<file path="src/rtl/datapath_mc.sv">
// Multi-cycle core datapath: FETCH/DECODE/EXEC/MEM/WB sequencer, register file,
// A/B/C operand latches, ALU, flag register and PC; data memory over req/ack.
module datapath_mc #(
    parameter int DATA_W = 8,
    parameter int NREGS = 8,
    parameter int PC_W = 8,
    localparam int RA_W = $clog2(NREGS),
    localparam int INSTR_W = 4 + 3 * RA_W
) (
    input  logic               clk,
    input  logic               reset,
    output logic [PC_W-1:0]    imem_addr,
    input  logic [INSTR_W-1:0] imem_data,
    output logic               dmem_req,
    output logic               dmem_we,
    output logic [DATA_W-1:0]  dmem_addr,
    output logic [DATA_W-1:0]  dmem_wdata,
    input  logic [DATA_W-1:0]  dmem_rdata,
    input  logic               dmem_ack,
    input  logic [DATA_W-1:0]  io_in,
    output logic [DATA_W-1:0]  io_out,
    output logic               io_strobe,
    output logic [PC_W-1:0]    pc_out,
    output logic [2:0]         flags,
    output logic               halted,
    output logic [2:0]         state_dbg
);

    typedef enum logic [2:0] {
        S_FETCH  = 3'd0,
        S_DECODE = 3'd1,
        S_EXEC   = 3'd2,
        S_MEM    = 3'd3,
        S_WB     = 3'd4,
        S_HALT   = 3'd5
    } state_t;

    localparam logic [3:0] OP_ADD  = 4'd0;
    localparam logic [3:0] OP_SUB  = 4'd1;
    localparam logic [3:0] OP_AND  = 4'd2;
    localparam logic [3:0] OP_OR   = 4'd3;
    localparam logic [3:0] OP_XOR  = 4'd4;
    localparam logic [3:0] OP_SHL  = 4'd5;
    localparam logic [3:0] OP_SHR  = 4'd6;
    localparam logic [3:0] OP_NOT  = 4'd7;
    localparam logic [3:0] OP_MOV  = 4'd8;
    localparam logic [3:0] OP_LD   = 4'd9;
    localparam logic [3:0] OP_ST   = 4'd10;
    localparam logic [3:0] OP_IN   = 4'd11;
    localparam logic [3:0] OP_OUT  = 4'd12;
    localparam logic [3:0] OP_JZ   = 4'd13;
    localparam logic [3:0] OP_JMP  = 4'd14;
    localparam logic [3:0] OP_HALT = 4'd15;

    localparam int MSB = DATA_W - 1;

    state_t              state_q;
    state_t              state_d;
    logic [INSTR_W-1:0]  ir_q;
    logic [PC_W-1:0]     pc_q;
    logic [DATA_W-1:0]   a_q;
    logic [DATA_W-1:0]   b_q;
    logic [DATA_W-1:0]   c_q;
    logic [DATA_W-1:0]   regs_q [NREGS];
    logic [2:0]          flags_q;
    logic [DATA_W-1:0]   io_out_q;
    logic                io_strobe_q;
    logic                req_q;
    logic                we_q;
    logic [DATA_W-1:0]   addr_q;
    logic [DATA_W-1:0]   wdata_q;

    logic [3:0]          op;
    logic [RA_W-1:0]     rd;
    logic [RA_W-1:0]     rs1;
    logic [RA_W-1:0]     rs2;

    assign op  = ir_q[INSTR_W-1 -: 4];
    assign rd  = ir_q[3*RA_W-1 -: RA_W];
    assign rs1 = ir_q[2*RA_W-1 -: RA_W];
    assign rs2 = ir_q[RA_W-1:0];

    // ALU works on the A/B latches; flags register is {overflow, carry, zero}.
    logic [DATA_W:0]     sum_w;
    logic [DATA_W:0]     diff_w;
    logic [DATA_W-1:0]   alu_res;
    logic                alu_c;
    logic                alu_v;
    logic                alu_upd;
    logic [PC_W-1:0]     jump_target;

    always_comb begin
        sum_w   = {1'b0, a_q} + {1'b0, b_q};
        diff_w  = {1'b0, a_q} - {1'b0, b_q};
        alu_res = a_q;
        alu_c   = 1'b0;
        alu_v   = 1'b0;
        alu_upd = 1'b1;
        case (op)
            OP_ADD: begin
                alu_res = sum_w[MSB:0];
                alu_c   = sum_w[DATA_W];
                alu_v   = (a_q[MSB] == b_q[MSB]) && (sum_w[MSB] != a_q[MSB]);
            end
            OP_SUB: begin
                alu_res = diff_w[MSB:0];
                alu_c   = diff_w[DATA_W];
                alu_v   = (a_q[MSB] != b_q[MSB]) && (diff_w[MSB] != a_q[MSB]);
            end
            OP_AND: alu_res = a_q & b_q;
            OP_OR:  alu_res = a_q | b_q;
            OP_XOR: alu_res = a_q ^ b_q;
            OP_SHL: begin
                alu_res = {a_q[MSB-1:0], 1'b0};
                alu_c   = a_q[MSB];
            end
            OP_SHR: begin
                alu_res = {1'b0, a_q[MSB:1]};
                alu_c   = a_q[0];
            end
            OP_NOT: alu_res = ~a_q;
            default: alu_upd = 1'b0;
        endcase
    end

    assign jump_target = PC_W'(a_q);

    always_ff @(posedge clk or posedge reset) begin
        if (reset) begin
            state_q <= S_FETCH;
        end else begin
            state_q <= state_d;
        end
    end

    always_comb begin
        state_d = state_q;
        case (state_q)
            S_FETCH:  state_d = S_DECODE;
            S_DECODE: state_d = S_EXEC;
            S_EXEC: begin
                case (op)
                    OP_LD, OP_ST:          state_d = S_MEM;
                    OP_IN:                 state_d = S_WB;
                    OP_OUT, OP_JZ, OP_JMP: state_d = S_FETCH;
                    OP_HALT:               state_d = S_HALT;
                    default:               state_d = S_WB;
                endcase
            end
            S_MEM: begin
                if (dmem_ack) begin
                    state_d = we_q ? S_FETCH : S_WB;
                end
            end
            S_WB:     state_d = S_FETCH;
            S_HALT:   state_d = S_HALT;
            default:  state_d = S_FETCH;
        endcase
    end

    // Data-memory handshake: req, we, addr and wdata are registered together at
    // the EXEC edge and held unchanged until the cycle in which dmem_ack=1 is seen
    // in MEM; req drops on that edge. Acks arriving in any other state are ignored.
    always_ff @(posedge clk or posedge reset) begin
        if (reset) begin
            ir_q        <= '0;
            pc_q        <= '0;
            a_q         <= '0;
            b_q         <= '0;
            c_q         <= '0;
            for (int i = 0; i < NREGS; i++) begin
                regs_q[i] <= '0;
            end
            flags_q     <= '0;
            io_out_q    <= '0;
            io_strobe_q <= 1'b0;
            req_q       <= 1'b0;
            we_q        <= 1'b0;
            addr_q      <= '0;
            wdata_q     <= '0;
        end else begin
            io_strobe_q <= 1'b0;
            case (state_q)
                S_FETCH: begin
                    ir_q <= imem_data;
                    pc_q <= pc_q + PC_W'(1);
                end
                S_DECODE: begin
                    a_q <= regs_q[rs1];
                    b_q <= regs_q[rs2];
                end
                S_EXEC: begin
                    if (op <= OP_MOV) begin
                        c_q <= alu_res;
                        if (alu_upd) begin
                            flags_q <= {alu_v, alu_c, (alu_res == '0)};
                        end
                    end else begin
                        case (op)
                            OP_LD, OP_ST: begin
                                req_q   <= 1'b1;
                                we_q    <= (op == OP_ST);
                                addr_q  <= b_q;
                                wdata_q <= a_q;
                            end
                            OP_IN:  c_q <= io_in;
                            OP_OUT: begin
                                io_out_q    <= a_q;
                                io_strobe_q <= 1'b1;
                            end
                            OP_JZ: begin
                                if (flags_q[0]) begin
                                    pc_q <= jump_target;
                                end
                            end
                            OP_JMP: pc_q <= jump_target;
                            default: ;
                        endcase
                    end
                end
                S_MEM: begin
                    if (dmem_ack) begin
                        req_q <= 1'b0;
                        if (!we_q) begin
                            c_q <= dmem_rdata;
                        end
                    end
                end
                S_WB: regs_q[rd] <= c_q;
                default: ;
            endcase
        end
    end

    assign imem_addr  = pc_q;
    assign pc_out     = pc_q;
    assign dmem_req   = req_q;
    assign dmem_we    = we_q;
    assign dmem_addr  = addr_q;
    assign dmem_wdata = wdata_q;
    assign io_out     = io_out_q;
    assign io_strobe  = io_strobe_q;
    assign flags      = flags_q;
    assign halted     = (state_q == S_HALT);
    assign state_dbg  = state_q;

endmodule
</file>
<file path="config.mk">
export PLATFORM = ihp-sg13g2
export DESIGN_NAME = datapath_mc
export DESIGN_NICKNAME = d
export VERILOG_FILES = /design/src/rtl/datapath_mc.sv
export SDC_FILE = /design/constraint.sdc
export NUM_CORES = 1
export LEC_CHECK = 0
export BUFFER_PORTS_ARGS = -buffer_cell sg13g2_buf_2
export CAP_MARGIN = 20
export CORE_MARGIN = 20
export CORE_UTILIZATION = 66
export CTS_BUF_LIST = sg13g2_buf_8
export DETAILED_ROUTE_END_ITERATION = 6
export PLACE_DENSITY = 0.9
export SLEW_MARGIN = 5
export SYNTH_ARGS = -nofsm -noshare
export SYNTH_HDL_FRONTEND = slang
export SYNTH_SLANG_ARGS = --single-unit
export TNS_END_PERCENT = 30
</file>
<file path="constraint.sdc">
create_clock -name clk -period 9.5 [get_ports clk]
set_input_delay 1.9 -clock clk [delete_from_list [all_inputs] [get_ports clk]]
set_output_delay 1.9 -clock clk [all_outputs]
set_load 0.005 [all_outputs]
</file>
==> results.md, run 1 <==
* Outcome: finished with violations
* Failing checks: fanout limit
* Mapped Avg Cell Area at roughly 18 um2
* TritonCTS clock tree: done
* Worst EP required at about 9.6 ns
* Endpoints failing hold at 0
* Post-Route Skew at roughly 0.0086 ns
* Reg-to-Reg End: ir_q[0]
* Final cell area excluding filler cells at about 0.017 mm2
* Via density at roughly 7.3
* Post-cts resize count at 0
* DP Area at 0.0158 mm2
* Clock transition at the registers of the reported paths at roughly 0.020 ns
* Dpl cells at 938
* First-pass GRT wire length at just over 50 mm
* Fin crit share at 36.1%
* IO Pins at 82
* Most used cell, CP: buf_1
* CP arrival at between 3 and 4 ns
* Wire per inst at ~34 um
* CTS max path bufs at 3
* Initial antenna violation count at 0
* DIE AREA at between 0.03 and 0.04 mm2
* Reg2Reg Setup Slack at 7.22 ns
* Pre-Repair DR Iteration Count at 5
* Biggest area consumer among synthesized cells: dfrbpq_1
* DR vias at 7267
* F_max at slightly below 300 MHz
* Share of layout cells above drive strength 1 at 13.6%
* Sequential share of the synthesized area at roughly 46%
* Inserted Diodes at 0
* Type of the worst setup path: in2async
* Worst Hold Launch: dmem_addr[6]
* Slew @ Worst Pin at ~0.44 ns
* Final non-filler cell total at 1001
* Initial drt markers at 650
* ANT nets after route at 0
* HPWL after DPL at roughly 24 mm
* Setup bufs post-CTS at 0
* Slowest CP cell: buf_1
* PortBufs at 81
* Worst r2r src: ir_q[9]
* CTS Sinks at roughly 140
* Area grow syn2layout at 11.5%
* Critical Path Fanout Max at 8
* Hold Buf Count CTS at 0
* Synth Warn # at 1
* Max-fanout violation count at 1
* Maxcap violations at 0
* Fill cell count at around 850
* Relative slew slack at between 80% and 90%
* CTS HTree Levels at 5
* GRT overflow at 0
* Worst-Skew Late Latency at approximately 0.3 ns
* Top FF cell, synth: dfrbpq_1
* # DRC at 0
* Overall power at around 3.0 mW
* Synth area leaders: dfrbpq_1 46%, mux2_1 12%, mux4_1 8.0%
* Startpoint Class: input pin
* Synth top area share at 45.5%
* Cells on worst reg2reg path at 9
* Core area at about 0.022 mm2
* Largest net degree at the start of global routing at 17
* Max-slew violation count at 0
* Syn_nets at a little under 900
* Slowest cell delay on critical path at around 0.26 ns
* GRT Total Usage at roughly an eighth
* Die height at 192 um
* Nets at roughly 1000
* WL final at about 34 mm
* # rows at 39
* # Taps at 0
* Hold path depth at 2
* Crit-path cells: buf_2, inv_1, buf_1, buf_1, buf_1, buf_1, buf_1, buf_1
* Vias in the first global route at ~7000
* Power per Cell Area at roughly 180 mW/mm2
* Initial core utilization at 68.3%
* P_leak at approximately 470 nW
* DIE WIDTH at approximately 190 um
* Synthesized flop and latch total at between 100 and 150
* Worst hold path type: reg2reg
* Routability cong. at around 0.53
* CP endpoint kind: async pin
* Cells after synthesis at 860
* Unique cell type count in the Yosys netlist at 36
* Final setup violation count at 0
* Number of CTS-inserted buffers at 49
* Mapped cell area at approximately 0.015 mm2
* RSZ-0062 raised after global routing: false
* Worst Hold End: dmem_addr[6]
* Max IR drop VDD at 2.16 mV
* Crit path time final at around 3.4 ns
* Total negative slack at 0 ns
* Clk root buf: buf_8
[flip-flops by register name, indices dropped and copies added (netlist names)]
register    flops
regs_q         64
ir_q           13
a_q             8
b_q             8
c_q             8
dmem_addr       8
dmem_wdata      8
imem_addr       8
io_out          8
flags           3
state_dbg       3
dmem_req        1
dmem_we         1
io_strobe       1
[worst max-delay path by stage]
stage / from / to / slack, ns / cells after the start
detailed placement: reset / dmem_wdata[1] / 5.81 / 8
floorplan: reset / a_q[0] / 4.97 / 1
global placement: reset / dmem_wdata[1] / 5.86 / 8
global route: reset / b_q[2] / 5.96 / 8
finish: reset / dmem_addr[0] / 6.07 / 8
CTS: reset / b_q[2] / 6.09 / 8
[power by group]
group,switching [mW],internal (mW)
Combinational,0.609,0.545
Sequential,0.157,1.15
Clock,0.202,0.381
[metrics by stage]
stage / hold slack (ns) / setup slack (ns) / utilization [%]
after floorplan: 0.270 / 4.97 / -
after global placement: 0.270 / 5.86 / 70.7
after detailed placement: 0.275 / 5.81 / 70.7
after CTS: 0.282 / 6.09 / 76.2
after global routing: 0.291 / 5.96 / 76.2
final: 0.280 / 6.07 / 76.2
[critical path: cells and delay by family]
kind | cells | cell delay, ns
buffers and inverters | 8 | 1.64
[layer usage]
metal | routed length, um | GRT usage [%] | vias up | share of wire (%)
Metal5 | 85 | 0 | - | 0.25
Metal1 | - | - | 3451 | -
Metal4 | 2190 | 0.256 | 12 | 6.5
Metal2 | 17600 | 32.3 | 3406 | 52
Metal3 | 13800 | 17.6 | 398 | 41
[cell families after synthesis]
family,after synthesis,synth area share [%]
AND/OR/NAND/NOR,272,15.5
AO/OA/AOI/OAI,178,11.6
flip-flops,142,45.5
multiplexers,129,19.5
buffers and inverters,128,6.91
XOR/XNOR,11,1.04
[placed cells by master (no fill, tap or decap), types with 7 or more instances in the layout]
| master | count |
|---|---|
| a21o_1 | 8 |
| a221oi_1 | 13 |
| mux4_1 | 32 |
| buf_2 | 81 |
| xor2_1 | 7 |
| nor2_1 | 55 |
| nor2b_1 | 19 |
| buf_8 | 49 |
| a21oi_1 | 58 |
| and2_1 | 10 |
| nand2b_1 | 14 |
| inv_1 | 47 |
| nand2_1 | 84 |
| a22oi_1 | 23 |
| o21ai_1 | 74 |
| dfrbpq_1 | 142 |
| buf_1 | 91 |
| nand3_1 | 24 |
| nor3_1 | 13 |
| mux2_1 | 97 |
| nand4_1 | 13 |
| or2_1 | 9 |
[area by class of cell]
cell class / count / area, um2 / share of cell area [%]
inverter: 34 / 187 / 1.10
clock buffer: 49 / 1160 / 6.78
multi-input combinational: 590 / 7270 / 42.7
clock inverter: 14 / 76.2 / 0.447
timing repair buffer: 172 / 1400 / 8.19
sequential: 142 / 6960 / 40.8
[cell usage after synthesis (all sizes together) (6+ instances only)]
master  instances
a22oi          23
a221oi         13
nand4          13
inv            34
or2             9
and3            6
nand2          84
or3             6
mux4           32
nor2           56
o21ai          74
nor3           13
a21oi          60
nor2b          20
and4            6
nand3          24
nand2b         14
and2           10
a21o            8
xor2            7
dfrbpq        142
buf            94
mux2           97
No activity file was read; power rests on OpenSTA's default activity.
==> inputs of run 2 (changes only) <==
- ABC_AREA: unset -> 1
- CORE_UTILIZATION: 66 -> 55
- PLACE_DENSITY: 0.9 -> 0.8
- clock period: 9.5 -> 3 ns (I/O delays scaled with it)
==> results.md, run 2 <==
* Synthesized flop and latch total at 142 (unchanged)
* Final setup violation count at 0 (unchanged)
* Synth top area share at 48.1% (was 45.5%)
* Most common cell in the netlist: o21ai_1 (was dfrbpq_1)
* Most flop-heavy register: regs_q (unchanged)
* Nets at 1224 (was 1021)
* DP Area at 0.0152 mm2 (was 0.0158 mm2)
* Pre-Repair DR Iteration Count at 5 (unchanged)
* CTS Sinks at 142 (unchanged)
* CTS HTree Levels at 5 (unchanged)
* Max-fanout violation count at 1 (unchanged)
* # Taps at 0 (unchanged)
* Maxcap violations at 0 (unchanged)
* Core area at 0.0257 mm2 (was 0.0224 mm2)
* Routability cong. at 0.603 (was 0.527)
* Most frequent cells in the layout: 185 x o21ai_1, 144 x nand2_1, 142 x dfrbpq_1 (was 142 x dfrbpq_1, 97 x mux2_1, 91 x buf_1)
* DR vias at 7748 (was 7267)
* Post-layout util at 64.1% (was 76.2%)
* Biggest area consumer among synthesized cells: dfrbpq_1 (unchanged)
* Vias in the first global route at 7602 (was 6881)
* Unique cell type count in the Yosys netlist at 35 (was 36)
* HPWL after DPL at 24.2 mm (was 24.4 mm)
* Initial antenna violation count at 0 (unchanged)
* ANT nets after route at 0 (unchanged)
* CP arrival at 2.01 ns (was 3.55 ns)
* Max-slew violation count at 0 (unchanged)
* F_max at 544 MHz
* Post-Route Skew at 0.00865 ns (was 0.00859 ns)
* GRT overflow at 0 (unchanged)
* RSZ-0062 raised after global routing: false (unchanged)
* IO Pins at 82 (unchanged)
* Crit path time final at approximately 1.8 ns
* WL final at 31.0 mm (was 33.7 mm)
* Final non-filler cell total at 1204 (was 1001)
* Number of flip-flops in the largest register at 64 (unchanged)
* Clk root buf: buf_8 (unchanged)
* Most common cell after layout, fill and taps aside: o21ai_1 (was dfrbpq_1)
* P_leak at 671 nW (was 466 nW)
* Worst-Skew Late Latency at 0.31 ns (was 0.30 ns)
* Post-cts resize count at 0 (unchanged)
* Slew @ Worst Pin at 0.483 ns (was 0.440 ns)
* CP endpoint kind: register (was async pin)
* DIE AREA at 0.0409 mm2 (was 0.0369 mm2)
* Failing checks: fanout limit (unchanged)
* Synth Warn # at 1 (unchanged)
* Wire per inst at 25.8 um (was 33.6 um)
* Slowest CP cell: buf_1 (unchanged)
* Total negative slack at 0 ns (unchanged)
* Cells after synthesis at 1033 (was 860)
* Most used cell, CP: nand2_1 (was buf_1)
* Hold Buf Count CTS at 0 (unchanged)
* Largest net degree at the start of global routing at 17 (unchanged)
* Share of layout cells above drive strength 1 at 13.9% (was 13.6%)
* Sequential share of the synthesized area at 48.1% (was 45.5%)
* Outcome: finished with violations (unchanged)
* DIE WIDTH at 202 um (was 192 um)
* Reg2Reg Setup Slack at 1.16 ns (was 7.22 ns)
* Dpl cells at 1141 (was 938)
* Worst EP required at 3.17 ns (was 9.62 ns)
* Worst hold path type: reg2reg (unchanged)
* First-pass GRT wire length at 49.6 mm (was 51.0 mm)
* Critical Path Fanout Max at 8 (unchanged)
* Syn_nets at 1065 (was 892)
* Synth area leaders: dfrbpq_1 48%, o21ai_1 12%, a21oi_1 7.4% (was dfrbpq_1 46%, mux2_1 12%, mux4_1 8.0%)
* Clock transition at the registers of the reported paths at 0.03 ns (was 0.02 ns)
* Delay-heaviest family, CP: simple AND/OR/NAND/NOR gates (was buffers and inverters)
* WP buf/inv at 1 (was 8)
* Area grow syn2layout at 13.9% (was 11.5%)
* Endpoints failing hold at 0 (unchanged)
* # DRC at 0 (unchanged)
* # rows at 42 (was 39)
* Mapped Avg Cell Area at 14.0 um2 (was 17.8 um2)
* Inserted Diodes at 0 (unchanged)
* Top FF cell, synth: dfrbpq_1 (unchanged)
* Startpoint Class: register (was input pin)
* TritonCTS clock tree: done (unchanged)
* Setup bufs post-CTS at 0 (unchanged)
* Fin crit share at 61.2%
* Initial core utilization at 56.3% (was 68.3%)
* CTS max path bufs at 3 (unchanged)
* Max IR drop VDD at 9.42 mV (was 2.16 mV)
* Hold WS at 0.285 ns (was 0.280 ns)
* Final cell area excluding filler cells at 0.0165 mm2 (was 0.0170 mm2)
* Most common library cells after synthesis: 185 x o21ai_1, 144 x nand2_1, 142 x dfrbpq_1, 122 x inv_1, 118 x a21oi_1 (was 142 x dfrbpq_1, 97 x mux2_1, 84 x nand2_1, 74 x o21ai_1, 66 x buf_1)
* Relative slew slack at 80.7% (was 82.4%)
* Crit-path cells: buf_1, nor2_1, o21ai_1, nand2_1, nand2_1, nand2_1, nand2_1, nand2_1, nand2_2, nand2_2, nand2_1, nand2_1, nand2_1, nand2_1, nand2_1, nand2_2, nand3_1, nand2_2, a21oi_1 (was buf_2, inv_1, buf_1, buf_1, buf_1, buf_1, buf_1, buf_1)
* Fill cell count at 1324 (was 852)
* Initial drt markers at 471 (was 650)
* Number of CTS-inserted buffers at 49 (unchanged)
* Mapped cell area at 0.0145 mm2 (was 0.0153 mm2)
* Top flop regs: regs_q x64, ir_q x13 (unchanged)
* Via density at 6.44 (was 7.26)
* GRT Total Usage at 10.1% (was 12.1%)
* Slowest cell delay on critical path at 0.20 ns (was 0.26 ns)
* Die height at 202 um (was 192 um)
* Power per Cell Area at 533 mW/mm2 (was 178 mW/mm2)
* PortBufs at 81 (unchanged)
* Type of the worst setup path: reg2reg (was in2async)
==> run 2: cell count changes in the layout (fill, tap and decap cells not counted), sizes merged, moves of 8 or more <==
cell   delta
nor2     +18
inv      +94
mux2     -94
o21ai   +111
or2       -8
a21oi    +60
nand3    +50
and2      -9
nand2    +78
nor2b    -12
buf       +8
mux4     -32
==> run 2: final timing paths <==
| check | startpoint | cells past startpoint | end |
|---|---|---|---|
| setup / recovery | a_q[0] | 19 | c_q[7] |
| hold / removal | dmem_addr[4] | 2 | dmem_addr[4] |
| setup reg to reg | a_q[0] | 19 | c_q[7] |
| hold reg to reg | dmem_addr[4] | 2 | dmem_addr[4] |
| max in group asynchronous | reset | 5 | regs_q[18] |
| min in group asynchronous | reset | 2 | ir_q[7] |
==> run 2: report_power, final <==
part | switching [mW] | internal [mW]
combinational | 1.88 | 0.996
sequential | 0.396 | 3.67
clock | 0.627 | 1.21
total | 2.90 | 5.87
==> run 2: worst register-to-register path: cells and delay by family (launching register included) <==
| kind | cells | stage delay (ns) |
|---|---|---|
| buf+inv | 1 | 0.20 |
| flops | 1 | 0.17 |
| simple gates | 16 | 1.14 |
| compound gates | 2 | 0.21 |
==> run 2: logic make-up (layout without fill, tap and decap cells) <==
kind of cell           after synthesis  count (layout)  share of synthesized area (%)
AO/OA/AOI/OAI                      331             331                           21.4
XOR/XNOR                             3               3                          0.301
buffers and inverters              200             371                           9.61
flip-flops                         142             142                           48.1
multiplexers                         3               3                          0.377
AND/OR/NAND/NOR                    354             354                           20.2
==> run 2: per-stage QoR <==
stage / total power, mW / setup WS, ns
finish: 8.77 / 1.16
global route: 9.28 / 0.987
CTS: 8.73 / 1.21
detailed placement: 6.88 / 1.22
global placement: 6.80 / 1.26
floorplan: 6.01 / 0.955
==> run 2: cell type report <==
type                    count  area [um2]  share of cell area, %
clock buffers              49        1160                   7.02
clock inverters            14        76.2                  0.463
inverters                 128         713                   4.33
multi-input cells         691        6110                   37.1
flip-flops and latches    142        6960                   42.2
repair buffers            180        1450                   8.83
==> run 2: routing by layer <==
layer,part of all wire (%),wire (um),track usage (%)
Metal2,51,15700,25.4
Metal3,45,13800,16.0
Metal4,4.8,1490,0.226
Metal5,0.035,11,0
==> inputs of run 3 (changes only) <==
- CORE_UTILIZATION: 55 -> 61
- PLACE_DENSITY: 0.8 -> 0.84
- clock period: 3 -> 1.8 ns (I/O delays scaled with it)
==> results.md, run 3 (same netlist as run 2, synthesis figures left out) <==
* Outcome: finished with violations (unchanged)
* Failing checks: fanout limit (unchanged)
* # Taps at 0 (unchanged)
* Sequential Power Share at 46.0% (was 46.3%)
* Share of layout cells above drive strength 1 at 14.8% (was 13.9%)
* Post-Route Skew at 0.00883 ns (was 0.00865 ns)
* # DRC at 0 (unchanged)
* TritonCTS clock tree: done (unchanged)
* Clock transition at the registers of the reported paths at 0.03 ns (about the same)
* Top flop regs: regs_q x64, ir_q x13 (unchanged)
* HPWL after DPL at 24.8 mm (was 24.2 mm)
* # rows at 40 (was 42)
* Most frequent cells in the layout: 185 x o21ai_1, 144 x nand2_1, 140 x dfrbpq_1 (was 185 x o21ai_1, 144 x nand2_1, 142 x dfrbpq_1)
* WL final at 32.3 mm (was 31.0 mm)
* Clock power share at 20.8% (was 20.9%)
* CP endpoint kind: register (unchanged)
* GRT overflow at 0 (unchanged)
* P_leak at 519 nW (was 671 nW)
* Maxcap violations at 0 (unchanged)
* Max IR drop VDD at 19.4 mV (was 9.42 mV)
* CTS HTree Levels at 5 (unchanged)
* WP buf/inv at 1 (unchanged)
* Sw Ratio at 33.4% (was 33.1%)
* Inserted Diodes at 0 (unchanged)
* Number of CTS-inserted buffers at 49 (unchanged)
* Final non-filler cell total at 1226 (was 1204)
* Crit-path cells: nand2_1, inv_1, nand2_2, nand2_2, nand2_2, nand2_2, nand2_2, nand2_2, nand2_2, nand2_1, xor2_1, nor2b_1, nor3_2, nand4_1, nor2_2, nand2_2, o21ai_1 (was buf_1, nor2_1, o21ai_1, nand2_1, nand2_1, nand2_1, nand2_1, nand2_1, nand2_2, nand2_2, nand2_1, nand2_1, nand2_1, nand2_1, nand2_1, nand2_2, nand3_1, nand2_2, a21oi_1)
* Vias in the first global route at 7627 (was 7602)
* Nets at 1246 (was 1224)
* CTS max path bufs at 3 (unchanged)
* Max-fanout violation count at 1 (unchanged)
* Clk root buf: buf_8 (unchanged)
* DR WL Metal3 at 14.1 mm (was 13.8 mm)
* Type of the worst setup path: reg2reg (unchanged)
* Switching pwr at 4.93 mW (was 2.90 mW)
* Largest net degree at the start of global routing at 17 (unchanged)
* RSZ-0062 raised after global routing: false (unchanged)
* IO Pins at 82 (unchanged)
* Critical Path Fanout Max at 5 (was 8)
* Fill cell count at 1070 (was 1324)
* DR vias at 7926 (was 7748)
* Slew @ Worst Pin at 0.491 ns (was 0.483 ns)
* Initial antenna violation count at 0 (unchanged)
* First-pass GRT wire length at 49.8 mm (was 49.6 mm)
* Max-slew violation count at 0 (unchanged)
* DIE AREA at 0.0376 mm2 (was 0.0409 mm2)
* Slowest cell delay on critical path at 0.23 ns (was 0.20 ns)
* Startpoint Class: register (unchanged)
* Delay-heaviest family, CP: simple AND/OR/NAND/NOR gates (unchanged)
* DP Area at 0.0154 mm2 (was 0.0152 mm2)
* Worst hold path type: in2reg (was reg2reg)
* Metal2 Wirelength at 16.0 mm (was 15.7 mm)
* Fin crit share at 92.9% (was 61.2%)
* Endpoints failing hold at 0 (unchanged)
* Initial drt markers at 550 (was 471)
* GRT Total Usage at 11.6% (was 10.1%)
* Pre-Repair DR Iteration Count at 5 (unchanged)
* Most common cell after layout, fill and taps aside: o21ai_1 (unchanged)
* CP arrival at 1.85 ns (was 2.01 ns)
* F_max at 598 MHz (was 544 MHz)
* Via density at 6.46 (was 6.44)
* ANT nets after route at 0 (unchanged)
* Area grow syn2layout at 15.4% (was 13.9%)
* Combinational share of power at 33.3% (was 32.8%)
* Relative slew slack at 80.4% (was 80.7%)
* DIE WIDTH at 194 um (was 202 um)
* Most used cell, CP: nand2_2 (was nand2_1)
* Routability cong. at 0.523 (was 0.603)
* Initial core utilization at 62.2% (was 56.3%)
* Dpl cells at 1161 (was 1141)
* CTS Sinks at 142 (unchanged)
* Die height at 194 um (was 202 um)
* Core area at 0.0232 mm2 (was 0.0257 mm2)
* Number of flip-flops in the largest register at 64 (unchanged)
* Final cell area excluding filler cells at 0.0167 mm2 (was 0.0165 mm2)
* Total negative slack at 0 ns (unchanged)
* Wire per inst at 26.3 um (was 25.8 um)
* Worst EP required at 1.97 ns (was 3.17 ns)
* Most flop-heavy register: regs_q (unchanged)
* WL Metal4 at 2.14 mm (was 1.49 mm)
* Crit path time final at 1.67 ns (was 1.84 ns)
* Power per Cell Area at 885 mW/mm2 (was 533 mW/mm2)
* Final setup violation count at 0 (unchanged)
* Worst-Skew Late Latency at 0.31 ns (about the same)
* PortBufs at 81 (unchanged)
* Slowest CP cell: dfrbpq_1 (was buf_1)
* Cell Int Power at 9.84 mW (was 5.87 mW)
run 3: cell count changes in the layout (fill, tap and decap cells not counted), sizes merged:
| cell | previous run | this run |
|---|---|---|
| buf | 229 | 251 |
run 3: final timing paths:
kind / startpoint / to / slack [ns] / depth (start not counted)
min reg2reg: dmem_addr[4] / dmem_addr[4] / 0.28 / 2
max: a_q[0] / flags[0] / 0.13 / 17
min in group asynchronous: reset / b_q[3] / 0.39 / 3
max in group asynchronous: reset / regs_q[46] / 0.93 / 5
max reg2reg: a_q[0] / flags[0] / 0.13 / 17
min: dmem_ack / dmem_req / 0.22 / 2
run 3: cell type report:
class                   count  area, um2  area share (%)
flip-flops and latches    142       6960            41.7
inverters                 128        719            4.30
clock buffers              49       1160            6.92
repair buffers            202       1650            9.87
clock inverters            14       76.2           0.457
multi-input cells         691       6130            36.7
run 3: timing repair:
| action | 4_1_cts | 5_1_grt |
|---|---|---|
| hold buffers | 0 | 0 |
| setup buffers | 0 | 2 |
| resized for setup | 0 | 7 |
| setup endpoints to repair | 0 | 4 |
run 3: routing by layer:
metal / share of wire, % / global-route usage, % / up-vias
Metal5: 0.28 / 0 / -
Metal3: 44 / 18.0 / 348
Metal1: - / - / 3925
Metal4: 6.6 / 0.852 / 14
Metal2: 49 / 28.6 / 3639
run 3: worst register-to-register path, stage delays in order, from the launching register on:
cell and delay (ns):
dfrbpq_1 0.23, nand2_1 0.14, inv_1 0.11, nand2_2 0.09, nand2_2 0.05, nand2_2 0.07, nand2_2 0.04, nand2_2 0.05
nand2_2 0.05, nand2_2 0.06, nand2_1 0.05, xor2_1 0.11, nor2b_1 0.05, nor3_2 0.10, nand4_1 0.16, nor2_2 0.08
nand2_2 0.05, o21ai_1 0.05
run 3: power groups by stage:
stage / registers [mW] / clock network [mW] / logic, mW
6_report: 6.79 / 3.07 / 4.91
5_1_grt: 6.90 / 3.23 / 5.45
4_1_cts: 6.78 / 3.07 / 4.79
3_5_place_dp: 6.80 / 0 / 4.75
3_3_place_gp: 6.77 / 0 / 4.60
2_1_floorplan: 6.53 / 0 / 3.48
run 3: metrics by stage:
step,hold slack [ns],utilization (%),power [mW],setup slack [ns]
2_1_floorplan,0.268,-,10.0,0.295
3_3_place_gp,0.278,66.4,11.4,0.202
3_5_place_dp,0.281,66.4,11.5,0.122
4_1_cts,0.205,71.7,14.6,0.0930
5_1_grt,0.196,71.9,15.6,0.0102
6_report,0.217,71.9,14.8,0.128
